### src/rtl/gray_pkg.sv
// gray_pkg: shared width default, FSM state type and Gray-code helper for the pointer receiver.
//   GRAY_N      default pointer width
//   state_t     receiver FSM states {WARMUP, RUN}
//   hamming_gt1 true when more than one bit of an XOR vector is set
package gray_pkg;
   localparam int GRAY_N = 8;
   typedef enum logic {WARMUP, RUN} state_t;
   // Clearing the lowest set bit leaves a non-zero value only if two or more bits were set.
   function automatic logic hamming_gt1(input logic [63:0] x);
      return (x & (x - 64'd1)) != 64'd0;
   endfunction
endpackage

### src/rtl/gray_ptr_sync_if.sv
// gray_ptr_sync_if: pointer-crossing bundle between the remote side and the receiver.
//   GI       Gray pointer from the remote clock domain
//   LOCAL_BI local binary pointer
//   BO       synchronized, decoded pointer
//   DIFF     LOCAL_BI - BO modulo 2^N
//   CHG      one-cycle pulse on a new BO value
//   ERR      sticky multi-bit-change flag
interface gray_ptr_sync_if #(parameter int N = gray_pkg::GRAY_N);
   logic [N-1:0] GI;
   logic [N-1:0] LOCAL_BI;
   logic [N-1:0] BO;
   logic [N-1:0] DIFF;
   logic         CHG;
   logic         ERR;
   modport master (output GI, LOCAL_BI, input BO, DIFF, CHG, ERR);
   modport slave  (input GI, LOCAL_BI, output BO, DIFF, CHG, ERR);
endinterface

### src/rtl/gray2bin.sv
// gray2bin: combinational Gray-to-binary decoder.
//   gray in  N-bit Gray code
//   bin  out N-bit binary value
module gray2bin #(parameter int N = 8) (
   input  logic [N-1:0] gray,
   output logic [N-1:0] bin
);
   // Each binary bit is the parity of all Gray bits at or above it.
   for (genvar i = 0; i < N; i++) begin : g_bit
      assign bin[i] = ^gray[N-1:i];
   end
endmodule

### src/rtl/gray_ptr_sync.sv
// gray_ptr_sync: destination-domain receiver for a Gray pointer crossing from a remote clock.
//   CLK  destination clock
//   RST  asynchronous active-high reset
//   bus  slave side of gray_ptr_sync_if (GI, LOCAL_BI in; BO, DIFF, CHG, ERR out)
// Optional feature: define GRAY_SYNC_CHECK_EN to build the multi-bit-change detector driving ERR;
// otherwise ERR is tied low.
module gray_ptr_sync import gray_pkg::*; #(
   parameter int N           = GRAY_N,
   parameter int SYNC_STAGES = 2
) (
   input  logic         CLK,
   input  logic         RST,
   gray_ptr_sync_if.slave bus
);
   localparam int CW = $clog2(SYNC_STAGES + 2);
   logic [N-1:0]  sync [SYNC_STAGES];
   logic [N-1:0]  dec;
   logic [N-1:0]  bo;
   logic [N-1:0]  diff;
   logic [N-1:0]  diff_n;
   logic          chg;
   logic          chg_n;
   logic          run;
   logic [CW-1:0] cnt;
   state_t        state;
   state_t        state_n;
   always_ff @(posedge CLK or posedge RST) begin
      if (RST) begin
         for (int i = 0; i < SYNC_STAGES; i++) sync[i] <= '0;
      end else begin
         sync[0] <= bus.GI;
         for (int i = 1; i < SYNC_STAGES; i++) sync[i] <= sync[i-1];
      end
   end
   gray2bin #(.N(N)) u_dec (.gray(sync[SYNC_STAGES-1]), .bin(dec));
   // The counter tracks edges since reset release; it freezes once RUN is reached.
   always_ff @(posedge CLK or posedge RST) begin
      if (RST) begin
         state <= WARMUP;
         cnt   <= '0;
      end else begin
         state <= state_n;
         cnt   <= (state == WARMUP) ? cnt + 1'b1 : cnt;
      end
   end
   // RUN is entered on the edge where the count reaches SYNC_STAGES+1, i.e. once the chain holds real samples.
   always_comb begin
      state_n = (state == WARMUP && cnt == CW'(SYNC_STAGES)) ? RUN : state;
   end
   always_comb begin
      run    = state == RUN;
      chg_n  = run && (dec != bo);
      diff_n = bus.LOCAL_BI - dec;
   end
   always_ff @(posedge CLK or posedge RST) begin
      if (RST) begin
         bo   <= '0;
         diff <= '0;
         chg  <= 1'b0;
      end else begin
         bo   <= dec;
         diff <= diff_n;
         chg  <= chg_n;
      end
   end
`ifdef GRAY_SYNC_CHECK_EN
   logic [N-1:0] prev;
   logic         err;
   always_ff @(posedge CLK or posedge RST) begin
      if (RST) begin
         prev <= '0;
         err  <= 1'b0;
      end else begin
         prev <= sync[SYNC_STAGES-1];
         err  <= err | (run && hamming_gt1(64'(sync[SYNC_STAGES-1] ^ prev)));
      end
   end
   assign bus.ERR = err;
`else
   assign bus.ERR = 1'b0;
`endif
   assign bus.BO   = bo;
   assign bus.DIFF = diff;
   assign bus.CHG  = chg;
endmodule

### src/flat_wrapper.sv
// flat-port wrapper written by rule: the top's interface ports become plain ports
module gray_ptr_sync_flat import gray_pkg::*;
#(
   parameter int N           = GRAY_N,
   parameter int SYNC_STAGES = 2
)
  (CLK, RST, bus_GI, bus_LOCAL_BI, bus_BO, bus_DIFF, bus_CHG, bus_ERR);
  gray_ptr_sync_if #(.N(N)) bus_i ();
  input  logic CLK;
  input  logic RST;
  input wire logic [$bits(bus_i.GI)-1:0] bus_GI;
  input wire logic [$bits(bus_i.LOCAL_BI)-1:0] bus_LOCAL_BI;
  output wire logic [$bits(bus_i.BO)-1:0] bus_BO;
  output wire logic [$bits(bus_i.DIFF)-1:0] bus_DIFF;
  output wire logic [$bits(bus_i.CHG)-1:0] bus_CHG;
  output wire logic [$bits(bus_i.ERR)-1:0] bus_ERR;
  assign bus_i.GI = bus_GI;
  assign bus_i.LOCAL_BI = bus_LOCAL_BI;
  assign bus_BO = bus_i.BO;
  assign bus_DIFF = bus_i.DIFF;
  assign bus_CHG = bus_i.CHG;
  assign bus_ERR = bus_i.ERR;
  gray_ptr_sync #(.N(N), .SYNC_STAGES(SYNC_STAGES)) u_core (.CLK(CLK), .RST(RST), .bus(bus_i));
endmodule
### config.mk
export PLATFORM = ihp-sg13g2
export DESIGN_NAME = gray_ptr_sync_flat
export DESIGN_NICKNAME = d
export VERILOG_FILES = /design/src/rtl/gray_pkg.sv /design/src/rtl/gray_ptr_sync_if.sv /design/src/rtl/gray2bin.sv /design/src/rtl/gray_ptr_sync.sv /design/src/flat_wrapper.sv
export SDC_FILE = /design/constraint.sdc
export NUM_CORES = 1
export LEC_CHECK = 0
export ABC_AREA = 1
export BUFFER_PORTS_ARGS = -buffer_cell sg13g2_buf_2
export CAP_MARGIN = 30
export CORE_MARGIN = 20
export CORE_UTILIZATION = 43
export CTS_BUF_LIST = sg13g2_buf_4
export DETAILED_ROUTE_END_ITERATION = 8
export GPL_TIMING_DRIVEN = 0
export HOLD_SLACK_MARGIN = 0.15
export PLACE_DENSITY = 0.76
export SLEW_MARGIN = 10
export SYNTH_ARGS = -nofsm -noshare
export SYNTH_HDL_FRONTEND = slang
export SYNTH_SLANG_ARGS = --single-unit
### constraint.sdc
create_clock -name CLK -period 2.1 [get_ports CLK]
set_input_delay 0.105 -clock CLK [delete_from_list [all_inputs] [get_ports CLK]]
set_output_delay 0.105 -clock CLK [all_outputs]
set_load 0.01 [all_outputs]
# --- Word level (Yosys, flattened, before mapping) ---
# Cells that the tools add are included.
classes:
  addsub: 2
  eq_ne: 2
  reduce_logical: 9
  n_bitwise: 1
ops:
  columns: ["op", "count"]
  rows:
  - ["8-bit != test", 1]
  - ["8-bit XOR reduction", 1]
  - ["8-bit subtractor", 1]
  - ["7-bit XOR reduction", 1]
  - ["6-bit XOR reduction", 1]
  - ["5-bit XOR reduction", 1]
  - ["4-bit XOR reduction", 1]
  - ["3-bit XOR reduction", 1]
  - ["2-bit by 1-bit adder with 2-bit output, second input constant", 1]
  - ["2-bit == test, second input constant", 1]
  - ["1-bit logical AND", 2]
  - ["2-bit XOR reduction", 1]
  - ["1-bit NOT", 1]
totals:
  elab_cells: 21
  regBits: 36
  output_inout_bits: 18
  inputBits: 18

# --- Longest topological paths before layout ---
# Gate-level depths: netlist (run 1).
logic_depth:
  depth_word: 3
  ltp_mapped: 21
  mapped_depth_nobuf: 21

# --- Modules after synthesis ---
# A second synthesis (run 1) with hierarchy kept.
hier_totals:
  hier_cells: 125
  area_unflattened_um2: 2723.4
modules_own_cells:
  columns: ["module", "seq_area_each_um2", "instances", "cells_each", "area_per_inst_um2"]
  rows:
  - ["gray_ptr_sync", 1763.6, 1, 100, 2438.5]
  - ["gray2bin", 0.0, 1, 25, 284.9]

# --- Worst setup path after synthesis (run 1) ---
# OpenSTA, ideal clock, no wires.
synth_timing:
  path_type: "register to register"
  from: "register u_core.sync[7] (netlist name)"
  to: "register u_core.diff[7], in the netlist u_core.bus.DIFF[7]"
  path_slack_ns: 0.520
  path_stages_with_launch: 19
  n_path_buf: 0
  required_time_ns: 1.981
  synth_period_minus_slack_ns: 1.580
  setup_ns: 0.119
  arrival_ns: 1.461
  path_cell_list: "dfrbpq_1 > xor2_1 > nand2_1 > nand2_2 > nand2_2 > nand3_1 > nand3_1 > a21oi_2 > o21ai_1 > nand2_1 > nand2_2 > nand2_2 > nand2_2 > nand2_2 > nand2_2 > nand2_2 > nand2_1 > nand2_1 > nand2_1"
synth_between:
  elab_chain_len: 2
  word_cells_on_any_way: 8
  classes_between: "1 x add/sub; 7 x reduce/logical"
synth_lines:
  columns: ["element", "line_no", "text"]
  rows:
  - ["from (decl)", "gray_ptr_sync.sv:16", "logic [N-1:0] sync [SYNC_STAGES];"]
  - ["2-bit XOR reduction", "gray2bin.sv:10", "assign bin[i] = ^gray[N-1:i];"]
  - ["net u_core.dec[6]", "gray_ptr_sync.sv:17", "logic [N-1:0] dec;"]
  - ["8-bit subtractor", "gray_ptr_sync.sv:53", "diff_n = bus.LOCAL_BI - dec;"]
  - ["net u_core.diff_n[7]", "gray_ptr_sync.sv:20", "logic [N-1:0] diff_n;"]
  - ["to (signal assigned)", "gray_ptr_sync.sv:62", "diff <= diff_n;"]
  - ["to (decl)", "gray_ptr_sync.sv:19", "logic [N-1:0] diff;"]
# The timed path passes the listed nets, and every way through them passes these cells.
# A chain may end at the register's enable or synchronous reset.

# --- Final worst setup path (run 1) ---
layout_timing:
  from: "register u_core.sync[7] (netlist name)"
  to: "register u_core.diff[7], in the netlist u_core.bus.DIFF[7]"
layout_between:
  elab_chain_len: 2
  word_cells_on_any_way: 8
  classes_between: "1 x add/sub; 7 x reduce/logical"
layout_lines:
  columns: ["element", "line_no"]
  rows:
  - ["3-bit XOR reduction", "gray2bin.sv:10"]
  - ["net u_core.dec[5]", "gray_ptr_sync.sv:17"]
  - ["8-bit subtractor", "gray_ptr_sync.sv:53"]
  - ["net u_core.diff_n[7]", "gray_ptr_sync.sv:20"]
# The timed path passes the listed nets, and every way through them passes these cells.

==> impl_summary.md, run 1 <==
Power and ir drop
The share of total power dissipated in the clock network is 19.5%. Of the total power, the share spent switching nets is 18.9%. Sequential cells account for 64.2% of the total power. The worst-case IR drop observed on VDD is 0.00377 V. The static leakage power is 185 nW.

Cell internal power was estimated by the tool at 1.31 mW. The combinational power share is 16.3%. The power density over the cells is 455 mW/mm².

Summed over all nets, the switching power comes to 305 µW.

Timing
Static timing analysis puts the maximum clock frequency at 525 MHz. The worst pin sits at a relative slew slack of 91.0%. The final setup violation count is 0. The post-layout minimum cycle time is 1.90 ns.

Once routing completed, OpenROAD measured the worst setup slack at 0.196 ns. The final max-slew violation count came to 0. The final cycle utilization of the critical path is 90.7%.

The setup skew after layout is 0.00466 ns. The transition time at the pin with the least slew margin is 0.226 ns. The worst hold margin is 0.165 ns. The number of hold violations in the final report is 0. The max-fanout violation count is 0.

For the final routed database, the setup TNS stands at 0 ns.

Layout
The final instance area is 0.00354 mm². The number of antenna diodes is 0. The final layout net count is 223. The share of final-layout standard cells stronger than drive strength 1 is 29.0%. For this run, the number of standard cells in the final layout without fillers is 207. The number of fill cells is 305.

The synthesis-to-finish area growth is 27.1%.

Setup path
The maximum net fanout on the critical path is 6. The worst setup path is launched from a flop. The number of buffers and inverters on the critical path is 1. The setup path with the least slack is of type flop to flop. For the worst setup path, the data arrival time is 2.01 ns. The critical path goes through inv_1, nand2_2, nand3_1, nand2_2, nand2_2, nand2_2, nand2b_1, a21oi_1, a21oi_2, o21ai_1, nand2_1, nand2_2, nand2_2, nand2_2, nand2_2, nand2_2, nand2_2, nand2_1, nand2_1, nand2_1. The endpoint required time on the critical path is 2.20 ns.

In this design, the largest share of critical-path delay is due to simple AND/OR/NAND/NOR gates. The longest individual stage delay on the worst path is 0.25 ns. The critical path runs through a total of 20 cells. The cell depth of the worst flop-to-flop path is 20. The library cell contributing the largest single delay on the critical path is sg13g2_dfrbpq_1. The critical path capture point type is a flop. The cell seen most often among critical-path stages is sg13g2_nand2_2. The setup check on the worst reg-to-reg path leaves a slack of 0.20 ns.

Detailed routing
Wires add up to 4230 µm. The first detailed-routing pass ran for 4 iterations. The first-iteration detailed-routing DRC count is 32. The detailed-route DRC error count is 0. Dividing the detail-routed wire length by the instance count gives 20.4 µm.

The residual antenna-violating net count after detailed routing is 0. The via total after detailed routing is 1057. The detailed-route vias per instance is 5.11.

Global route
The initial antenna violation count is 0. The first-pass GRT wire length is 6600 µm. Entering global routing, the biggest net connects 9 pins. The total global routing track utilization is 4.36%.

The remaining global-route overflow is 0. The via count of the first global-routing pass is 1042.

Synthesis
The cell type with the largest total area after synthesis is sg13g2_dfrbpq_1. The total number of yosys warnings is 1. Yosys attributes the largest share of cell area to sg13g2_dfrbpq_1 63%, sg13g2_xnor2_1 7.8%, sg13g2_xor2_1 7.3%. The netlist area before placement is 0.00279 mm².

Yosys instantiated no cell more often than sg13g2_dfrbpq_1. Synthesis inferred 36 register bits. By count the netlist is led by 36 x sg13g2_dfrbpq_1, 16 x sg13g2_inv_1, 16 x sg13g2_nand2_2.

The post-synthesis net count is 155. The most used flip-flop cell after synthesis is sg13g2_dfrbpq_1. Dividing the synthesized area by the synthesized cell count gives 20.3 µm². Of the synthesized area, sequential elements account for 63.3%. The fraction of synthesized cell area taken by the top area cell type is 63.3%. After synthesis, the netlist uses 17 different library cells. The synthesized instance count is 137.

Die
Measured along the x axis, the die boundary spans 121 µm. The I/O pin total is 36. The number of well taps is 0. The die area is 0.0145 mm². The core box area is 0.00606 mm². Row generation in the floorplan step produced 20 rows. The initial utilization of the core area, before any placement, comes to 46.0%. Measured along the y axis, the die boundary spans 121 µm.

Place
In this run, placement finished with an instance count of 177. The placed instance area is 0.00314 mm². Timing analysis after detailed placement gives a worst setup slack of 0.212 ns.

The port buffer count is 34. The detailed placer's ending HPWL is 3240 µm. Routability-driven placement finished with a final weighted congestion of 0.504.

Clock tree
The clock passes through at most 2 buffers. For the worst-skew pair, the clock arrives at the later sink with an insertion delay of 0.22 ns. The H-tree was split into 3 levels.

The number of gates given a new drive strength after cts is 0. TritonCTS built the clock tree. Clock tree synthesis selected as its root buffer the cell sg13g2_buf_4. In this run, CTS created clock tree buffers numbering 9. For this design, the sink count on the clock tree is 36.

After clock tree synthesis, the clock-pin slew on the worst setup and hold paths is 0.04 ns.

Flow run
The max-cap check violation count is 0.

Outcome
The flow ran to the end, and the final reports show no timing, DRC or antenna violations.

Min path
The type of the tightest min-delay check is primary input to flop. The worst hold path was traced through 3 stages.
worst reg2reg max path: stages (launching register included):
cell	delay [ns]
sg13g2_dfrbpq_1	0.25
sg13g2_inv_1	0.08
sg13g2_nand2_2	0.05
sg13g2_nand3_1	0.14
sg13g2_nand2_2	0.11
sg13g2_nand2_2	0.08
sg13g2_nand2_2	0.06
sg13g2_nand2b_1	0.12
sg13g2_a21oi_1	0.15
sg13g2_a21oi_2	0.07
sg13g2_o21ai_1	0.16
sg13g2_nand2_1	0.10
sg13g2_nand2_2	0.06
sg13g2_nand2_2	0.05
sg13g2_nand2_2	0.04
sg13g2_nand2_2	0.05
sg13g2_nand2_2	0.05
sg13g2_nand2_2	0.06
sg13g2_nand2_1	0.04
sg13g2_nand2_1	0.05
sg13g2_nand2_1	0.04
logic make-up after synthesis:
family / share of synthesized area (%)
simple gates: 15.5
flops: 63.3
xor+xnor: 15.1
buf+inv: 3.39
compound gates: 2.47
other cells: 0.260
power by group through the flow:
stage          registers [mW]  logic, mW  clock network [mW]
2_1_floorplan            1.06      0.135                   0
3_3_place_gp             1.04      0.240                   0
3_5_place_dp             1.04      0.249                   0
4_1_cts                  1.03      0.266               0.326
5_1_grt                  1.04      0.290               0.353
6_report                 1.03      0.263               0.314
per-layer routing:
| metal | vias up | GRT usage, % | routed length (µm) | part of all wire (%) |
|---|---|---|---|---|
| Metal1 | 590 | - | - | - |
| Metal2 | 438 | 11.9 | 2390 | 57 |
| Metal3 | 29 | 6.03 | 1620 | 38 |
| Metal4 | 0 | 0.367 | 211 | 5.0 |
| Metal5 | - | 0 | 0 | 0 |
registers in the layout (all words and copies together) (netlist names):
signal,flops
u_core.bus.BO,8
u_core.bus.CHG,1
u_core.bus.DIFF,8
u_core.cnt,2
u_core.run,1
u_core.sync,16
final timing paths:
path / from / to
setup reg to reg: u_core.sync[7]$_DFF_PP0_ / u_core.bus.DIFF[7]$_DFF_PP0_
max in group asynchronous: RST / u_core.sync[10]$_DFF_PP0_
setup / recovery: u_core.sync[7]$_DFF_PP0_ / u_core.bus.DIFF[7]$_DFF_PP0_
min in group asynchronous: RST / u_core.bus.DIFF[2]$_DFF_PP0_
hold / removal: bus_LOCAL_BI[5] / u_core.bus.DIFF[5]$_DFF_PP0_
hold reg to reg: u_core.sync[13]$_DFF_PP0_ / u_core.sync[5]$_DFF_PP0_
area by class of cell:
| type | count | area (µm²) | area share, % |
|---|---|---|---|
| Buffer | 1 | 7.26 | 0.205 |
| Clock buffer | 9 | 131 | 3.69 |
| Clock inverter | 4 | 21.8 | 0.615 |
| Inverter | 16 | 87.1 | 2.46 |
| Multi-Input combinational cell | 83 | 922 | 26.0 |
| Sequential cell | 36 | 1760 | 49.8 |
| Tie cell | 1 | 7.26 | 0.205 |
| Timing Repair Buffer | 57 | 602 | 17.0 |
repair_timing:
action | CTS | global route
hold buffers | 14 | 0
endpoints found under the hold margin | 14 | 0
setup buffers | 0 | 3
endpoints found under the setup margin | 0 | 1
placed cells by master (no fill, tap or decap):
cell type | Yosys | routed
sg13g2_xnor2_1 | 15 | 15
sg13g2_dlygate4sd3_1 | 0 | 14
sg13g2_nand2_1 | 15 | 15
sg13g2_dfrbpq_1 | 36 | 36
sg13g2_buf_1 | 1 | 10
sg13g2_and3_1 | 1 | 1
sg13g2_tielo | 1 | 1
sg13g2_buf_4 | 0 | 9
sg13g2_inv_1 | 16 | 20
sg13g2_nor2_1 | 1 | 1
sg13g2_nand3_1 | 11 | 11
sg13g2_buf_2 | 0 | 34
sg13g2_nand2_2 | 16 | 16
sg13g2_nor4_1 | 1 | 1
sg13g2_nor2b_1 | 1 | 1
sg13g2_o21ai_1 | 2 | 2
sg13g2_nand2b_1 | 1 | 1
sg13g2_a21oi_2 | 1 | 1
sg13g2_a21oi_1 | 4 | 4
sg13g2_xor2_1 | 14 | 14
through the flow:
stage                     util (%)  power [mW]
after detailed placement      51.8        1.29
final                         58.4        1.61
after CTS                     58.1        1.63
after global placement        51.1        1.28
after global routing          58.4        1.68
after floorplan                  -        1.19
No activity file was read; power rests on OpenSTA's default activity.
==> inputs of run 2 (changes only) <==
--- a/config.mk
+++ b/config.mk
@@ -14,7 +14,7 @@
 export DETAILED_ROUTE_END_ITERATION = 8
 export GPL_TIMING_DRIVEN = 0
 export HOLD_SLACK_MARGIN = 0.15
-export PLACE_DENSITY = 0.76
+export PLACE_DENSITY = 0.71
 export SLEW_MARGIN = 10
 export SYNTH_ARGS = -nofsm -noshare
 export SYNTH_HDL_FRONTEND = slang
==> run 2 against run 1 <==
Compared with the run above: clock skew about the same; sequential share of layout area is 0.18 points higher; sequential cell count unchanged; register-to-register slack better by 0.07 ns; wire length decreased by 5.4%; count of clock-buffer cells in the layout did not move; clock power about the same; largest power group unchanged; die area did not move; worst setup slack gained 0.071 ns.
==> impl_summary.md, run 2 (synthesis gave the netlist of run 1 again) <==
Timing
The max-fanout violation count is 0 (unchanged). The number of hold violations in the final report is 0 (unchanged). The transition time at the pin with the least slew margin was 0.237 ns (+0.0111 ns). The max-slew headroom at the worst pin is 90.5% (-0.44 points).

The setup skew after layout was 0.00511 ns (+0.000446 ns). Setup repair after global routing left no endpoint under its margin. The highest achievable clock rate was 545 MHz (+3.9%).

The post-layout minimum cycle time is 1.83 ns (-0.0706 ns). The final setup violation count is 0 (unchanged). The final cycle utilization of the critical path is 87.3% (-3.4 points). The worst setup slack after layout is 0.266 ns (+0.0706 ns). The summed negative setup slack over all endpoints came to 0 ns (unchanged). The final max-slew violation count is 0 (unchanged).

Setup path
The signal arrival time at the worst endpoint is 1.94 ns (-0.07 ns). Among cell families on the critical path, the largest total delay comes from simple AND/OR/NAND/NOR gates. The endpoint required time on the critical path is 2.20 ns (about the same). The longest individual stage delay on the worst path was 0.25 ns (about the same). The library cell contributing the largest single delay on the critical path is sg13g2_dfrbpq_1.

The most numerous cell type found on the critical path is sg13g2_nand2_2. The count of buffer and inverter cells on the critical path is 0 (-1). The cell depth of the worst flop-to-flop path was 18 (-10%).

The critical path capture point type is a flop. The number of cells on the critical path is 18 (-10%). Walking the worst path, the cells encountered are xor2_1, nand2_1, nand2_2, nand2_2, nand3_1, nand3_1, a21oi_2, o21ai_1, nand2_1, nand2_2, nand2_2, nand2_2, nand2_2, nand2_2, nand2_2, nand2_1, nand2_1, nand2_1. The maximum net fanout on the critical path is 6 (unchanged). The kind of launch point of the worst setup path is a flop. The worst setup path is of the flop to flop kind.

Global route
The pin count of the biggest net entering global routing is 9 (unchanged). The initial antenna violation count is 0 (unchanged). The total global routing track utilization was 4.16% (-0.21 points).

The remaining global-route overflow is 0 (unchanged). The via count of the first global-routing pass is 1029 (-1.2%). The first-pass GRT wire length is 6220 µm (-5.7%).

Die
The vertical die dimension is 121 µm (unchanged). The die area is 0.0145 mm² (unchanged). The core box area is 0.00606 mm² (unchanged). The starting density of the core is 46.0% (unchanged).

The number of well taps was 0 (unchanged). The I/O pin total came to 36 (unchanged). The width of the die came to 121 µm (unchanged). The number of cell rows is 20 (unchanged).

Detailed routing
The routed wire length per instance is 19.6 µm (-4.0%). Signal routing reaches up to Metal4. The via total after detailed routing was 960 (-9.2%). The residual antenna-violating net count after detailed routing is 0 (unchanged). The detailed-route DRC error count came to 0 (unchanged). The detailed-route vias per instance is 4.71 (-7.8%). The number of iterations in the first detailed-routing pass is 4 (unchanged). The Metal3 wire length is 1700 µm (+4.4%). The Metal2 layer wirelength in the final routing is 2260 µm (-5.3%). The first-iteration detailed-routing DRC count came to 25 (-22%). The amount of wire on Metal4 after detailed routing is 39 µm (-82%). The wire length after detailed routing was 4000 µm (-5.4%).

Clock tree
The insertion delay of the later-clocked pin in the worst-skew pair is 0.22 ns (about the same). The tree is rooted in a sg13g2_buf_4. The CTS buffer count was 9 (unchanged).

The clock-pin slew reported for the worst setup and hold paths after clock tree synthesis is 0.04 ns (about the same). The maximum buffer depth of the clock tree is 2 (unchanged). The clock net sink count came to 36 (unchanged).

TritonCTS built the clock tree. The level count of the clock H-tree is 3 (unchanged). The number of gates given a new drive strength after cts came to 0 (unchanged).

Layout
The share of final-layout standard cells stronger than drive strength 1 was 29.4% (+0.43 points). Leaving out fill and tap cells, the most frequent cell in the layout is sg13g2_dfrbpq_1. The number of antenna diodes is 0 (unchanged). The synthesis-to-finish area growth is 26.6%. The register with the most flip-flops is u_core.sync. In the layout the commonest cells are 36 x sg13g2_dfrbpq_1, 34 x sg13g2_buf_2, 20 x sg13g2_inv_1.

The final layout net count was 220 (-1.3%). The end-of-flow core utilization is 58.2% (-0.21 points). The number of flip-flops under the largest register name was 16 (unchanged).

Place
The detailed placer's ending HPWL is 3070 µm (-5.4%). The pre-CTS worst setup slack is 0.267 ns (+0.0547 ns). The weighted congestion reported at the end of routability-driven placement came to 0.504 (about the same). The port buffer count came to 34 (unchanged).

Power and ir drop
The worst vdd rail ir drop was 0.00304 V (-19%). The static leakage power was 179 nW (-3.2%). The power density over the cells came to 456 mW/mm² (+0.24%).

Min path
The min-delay analysis places its worst path in the category flop to flop. The cell depth of the worst hold path was 0 (-3).

Outcome
The flow ran to the end, and the final reports show no timing, DRC or antenna violations.

Flow run
The max-cap check violation count is 0 (unchanged).
## run 2: stage by stage
stage                     instance area, µm²  hold slack, ns  total power [mW]  std cells
after floorplan                         2790           0.137              1.19        137
after global placement                  3100           0.184              1.28        171
after detailed placement                3130           0.184              1.29        176
after CTS                               3530           0.176              1.63        204
after global routing                    3530           0.191              1.68        204
final                                   3530           0.188              1.61        204
## run 2: layout make-up
| class | count | area [µm²] |
|---|---|---|
| clock buffer | 9 | 131 |
| inverter | 16 | 87.1 |
| tie | 1 | 7.26 |
| multi-input combinational | 83 | 922 |
| fill | 326 | 2530 |
| clock inverter | 4 | 21.8 |
| sequential | 36 | 1760 |
| timing repair buffer | 54 | 590 |
| buffer | 1 | 7.26 |
## run 2: worst register-to-register path, stage delays in order, from the launching register on
cell and delay, ns:
sg13g2_dfrbpq_1 0.25, sg13g2_xor2_1 0.23, sg13g2_nand2_1 0.13, sg13g2_nand2_2 0.10
sg13g2_nand2_2 0.08, sg13g2_nand3_1 0.07, sg13g2_nand3_1 0.17, sg13g2_a21oi_2 0.11
sg13g2_o21ai_1 0.10, sg13g2_nand2_1 0.06, sg13g2_nand2_2 0.06, sg13g2_nand2_2 0.04
sg13g2_nand2_2 0.06, sg13g2_nand2_2 0.04, sg13g2_nand2_2 0.06, sg13g2_nand2_2 0.04
sg13g2_nand2_1 0.05, sg13g2_nand2_1 0.04, sg13g2_nand2_1 0.04
## run 2: final timing paths
kind,from,to,slack [ns]
worst min register to register,u_core.sync[13]$_DFF_PP0_,u_core.sync[5]$_DFF_PP0_,0.19
max in group asynchronous,RST,u_core.sync[10]$_DFF_PP0_,1.23
worst min-delay path,u_core.sync[13]$_DFF_PP0_,u_core.sync[5]$_DFF_PP0_,0.19
worst max-delay path,u_core.sync[7]$_DFF_PP0_,u_core.bus.DIFF[7]$_DFF_PP0_,0.27
worst max register to register,u_core.sync[7]$_DFF_PP0_,u_core.bus.DIFF[7]$_DFF_PP0_,0.27
min in group asynchronous,RST,u_core.bus.DIFF[5]$_DFF_PP0_,0.34
## run 2: metal layers
layer | track usage, % | up-vias
Metal5 | 0 | -
Metal4 | 0 | 0
Metal3 | 6.50 | 8
Metal2 | 10.6 | 367
Metal1 | - | 585
## run 2: what timing repair did
action,in CTS,in global routing
endpoints found under the hold margin,14,0
hold buffers,15,0
setup buffers,0,0
## run 2: where the power goes
group / internal [mW] / total, mW / switching, mW
clock: 0.163 / 0.316 / 0.153
combinational: 0.129 / 0.260 / 0.130
sequential: 1.01 / 1.03 / 0.0208
total: 1.31 / 1.61 / 0.304
==> inputs of run 3 (changes only) <==
--- a/config.mk
+++ b/config.mk
@@ -8,13 +8,15 @@
 export ABC_AREA = 1
 export BUFFER_PORTS_ARGS = -buffer_cell sg13g2_buf_2
 export CAP_MARGIN = 30
+export CELL_PAD_IN_SITES_DETAIL_PLACEMENT = 0
+export CELL_PAD_IN_SITES_GLOBAL_PLACEMENT = 1
 export CORE_MARGIN = 20
 export CORE_UTILIZATION = 43
 export CTS_BUF_LIST = sg13g2_buf_4
 export DETAILED_ROUTE_END_ITERATION = 8
 export GPL_TIMING_DRIVEN = 0
 export HOLD_SLACK_MARGIN = 0.15
-export PLACE_DENSITY = 0.71
+export PLACE_DENSITY = 0.84
 export SLEW_MARGIN = 10
 export SYNTH_ARGS = -nofsm -noshare
 export SYNTH_HDL_FRONTEND = slang
==> run 3 against run 2 <==
Compared with the run above: via count rose by 5.9%; non-clock buffer count rose by 4; die area did not move; count of clock-buffer cells in the layout did not move; wire length rose by 3.6%; register-to-register slack got worse by 0.07 ns.
==> impl_summary.md, run 3 (synthesis gave the netlist of run 1 again) <==
Outcome
The flow ran to the end, and the final reports show no timing, DRC or antenna violations.

Power and ir drop
The part of the total power dissipated in sequential elements came to 63.8% (-0.5 points). The static leakage power is 184 nW (+2.6%). The internal cell power is 1.32 mW (+0.76%). The switching share of power is 18.9% (about the same). The power density over the cells is 455 mW/mm² (-0.32%). The combinational power share came to 16.6% (+0.5 points). The worst vdd rail ir drop came to 0.00454 V (+49%).

The reported net switching power is 306 µW (+0.75%). The clock group share of total power is 19.6% (about the same).

Detailed routing
The first-iteration detailed-routing DRC count is 24 (-4.0%). The residual antenna-violating net count after detailed routing is 0 (unchanged). The detailed-route DRC error count is 0 (unchanged).

The via total after detailed routing is 1017 (+5.9%). The Metal2 layer wirelength in the final routing is 2340 µm (+3.4%). The amount of wire on Metal4 after detailed routing is 12 µm (-69%). The routed wire length per instance is 19.9 µm (+1.6%). The number of iterations in the first detailed-routing pass is 4 (unchanged).

The wire length after detailed routing was 4140 µm (+3.6%). The detailed-route vias per instance is 4.89 (+3.9%). The Metal3 wire length came to 1790 µm (+5.6%).

Global route
The via count of the first global-routing pass is 1073 (+4.3%). The pin count of the biggest net entering global routing came to 9 (unchanged). The remaining global-route overflow is 0 (unchanged). The total global routing track utilization was 4.36% (+0.21 points). The initial antenna violation count is 0 (unchanged).

The first-pass GRT wire length came to 6530 µm (+5.0%).

Die
The width of the die is 121 µm (unchanged). The starting density of the core is 46.0% (unchanged). The I/O pin total was 36 (unchanged). The number of cell rows is 20 (unchanged). The vertical die dimension is 121 µm (unchanged). The die area is 0.0145 mm² (unchanged). The number of well taps came to 0 (unchanged). The core box area was 0.00606 mm² (unchanged).

Clock tree
The insertion delay of the later-clocked pin in the worst-skew pair was 0.22 ns (about the same). The maximum buffer depth of the clock tree was 2 (unchanged). The level count of the clock H-tree came to 3 (unchanged).

The cell sitting at the root of the clock tree is a sg13g2_buf_4. The CTS buffer count is 9 (unchanged). The clock tree from TritonCTS is done.

The number of gates given a new drive strength after cts came to 0 (unchanged). The clock-pin slew reported for the worst setup and hold paths after clock tree synthesis is 0.04 ns (about the same). The clock net sink count is 36 (unchanged).

Timing
The final cycle utilization of the critical path is 90.5% (+3.2 points). The max-fanout violation count is 0 (unchanged). The summed negative setup slack over all endpoints is 0 ns (unchanged). The setup skew after layout came to 0.00732 ns (+0.00221 ns). The number of hold violations in the final report was 0 (unchanged). The final setup violation count is 0 (unchanged).

The transition time at the pin with the least slew margin was 0.235 ns (-0.00188 ns). The final max-slew violation count is 0 (unchanged). The highest achievable clock rate is 526 MHz (-3.5%). Setup repair after global routing left no endpoint under its margin. The max-slew headroom at the worst pin is 90.6% (about the same). The post-layout minimum cycle time is 1.90 ns (+0.0674 ns).

Min path
The type of the tightest min-delay check is primary input to flop. In this run the most critical hold path is launched from bus_LOCAL_BI[1].

Layout
The area used by sequential logic in the layout is 0.00176 mm² (unchanged). The register with the most flip-flops is u_core.sync. The most common cell after layout, fill and taps aside is sg13g2_dfrbpq_1. In the layout the commonest cells are 36 x sg13g2_dfrbpq_1, 34 x sg13g2_buf_2, 20 x sg13g2_inv_1. The end-of-flow core utilization is 58.9% (+0.63 points). The number of flip-flops under the largest register name is 16 (unchanged). The number of antenna diodes is 0 (unchanged).

The area occupied by multi-input gates was 922 µm² (unchanged). The final layout net count came to 224 (+1.8%). The number of fill cells is 307 (-5.8%).

The share of final-layout standard cells stronger than drive strength 1 is 28.8% (-0.57 points). The synthesis-to-finish area growth is 28.0%.

Setup path
The maximum net fanout on the critical path is 6 (unchanged). The signal arrival time at the worst endpoint is 2.01 ns (+0.07 ns). The setup path with the least slack is of type flop to flop. In this run the worst setup path begins at u_core.sync[7]$_DFF_PP0_. The endpoint required time on the critical path is 2.21 ns (about the same). The critical path capture point type is a flop. The worst setup path is launched from a flop.

The startpoint identified for the worst register-to-register timing path is u_core.sync[7]$_DFF_PP0_.

Place
The weighted congestion reported at the end of routability-driven placement is 0.506 (+0.48%). The detailed placer's ending HPWL came to 3110 µm (+1.4%). The port buffer count is 34 (unchanged).

Flow run
The max-cap check violation count came to 0 (unchanged).
## run 3: changes by cell type in the layout (fill, tap and decap cells not counted), sizes merged
cell,change
dlygate4sd3,+1
buf,+3
## run 3: cell type report
type / instances / area share [%]
plain buffers: 1 / 0.203
clock buffers: 9 / 3.66
clock inverters: 4 / 0.610
inverters: 16 / 2.44
multi-input cells: 83 / 25.8
flip-flops and latches: 36 / 49.4
tie cells: 1 / 0.203
repair buffers: 58 / 17.6
## run 3: power groups by stage
stage / sequential [mW] / clock [mW] / combinational, mW
6_report: 1.03 / 0.317 / 0.269
5_1_grt: 1.04 / 0.355 / 0.297
4_1_cts: 1.04 / 0.327 / 0.274
3_5_place_dp: 1.04 / 0 / 0.247
3_3_place_gp: 1.04 / 0 / 0.240
2_1_floorplan: 1.06 / 0 / 0.135
## run 3: worst paths after layout
check                                               endpoint  slack (ns)  cells past startpoint
worst max-delay path            u_core.bus.DIFF[4]$_DFF_PP0_        0.20                     12
worst min-delay path            u_core.bus.DIFF[2]$_DFF_PP0_        0.17                      5
worst max register to register  u_core.bus.DIFF[4]$_DFF_PP0_        0.20                     12
worst min register to register      u_core.sync[5]$_DFF_PP0_        0.19                      0
max in group asynchronous           u_core.sync[6]$_DFF_PP0_        1.31                      5
min in group asynchronous       u_core.bus.DIFF[3]$_DFF_PP0_        0.24                      3
## run 3: per-layer routing
layer	track usage, %	share of wire [%]	vias to the layer above
Metal1	-	-	589
Metal2	11.3	56	424
Metal3	6.76	43	4
Metal4	0	0.29	0
Metal5	0	0	-
## run 3: critical path, cell delays in order, from the launching register on
cell                  delay (ns)
sg13g2_dfrbpq_1             0.25
sg13g2_xor2_1               0.20
sg13g2_buf_1                0.11
sg13g2_xnor2_1              0.10
sg13g2_nand2_2              0.07
sg13g2_nand3_1              0.06
sg13g2_nand3_1              0.18
sg13g2_a21oi_2              0.12
sg13g2_o21ai_1              0.10
sg13g2_nand2_1              0.06
sg13g2_nand2_2              0.06
sg13g2_xor2_1               0.10
sg13g2_dlygate4sd3_1        0.38
## run 3: repair_timing
item	CTS	global route
setup buffers	0	2
hold buffers	16	0
hold endpoints to repair	14	0
setup endpoints to repair	0	1
## run 3: stage by stage
step	instance area (µm²)	hold WS [ns]	setup slack [ns]	total power, mW	instances
6_report	3570	0.174	0.199	1.62	208
5_1_grt	3570	0.179	0.0258	1.69	208
4_1_cts	3550	0.167	0.153	1.64	206
3_5_place_dp	3140	0.184	0.279	1.29	177
3_3_place_gp	3100	0.184	0.334	1.28	171
2_1_floorplan	2790	0.137	0.520	1.19	137
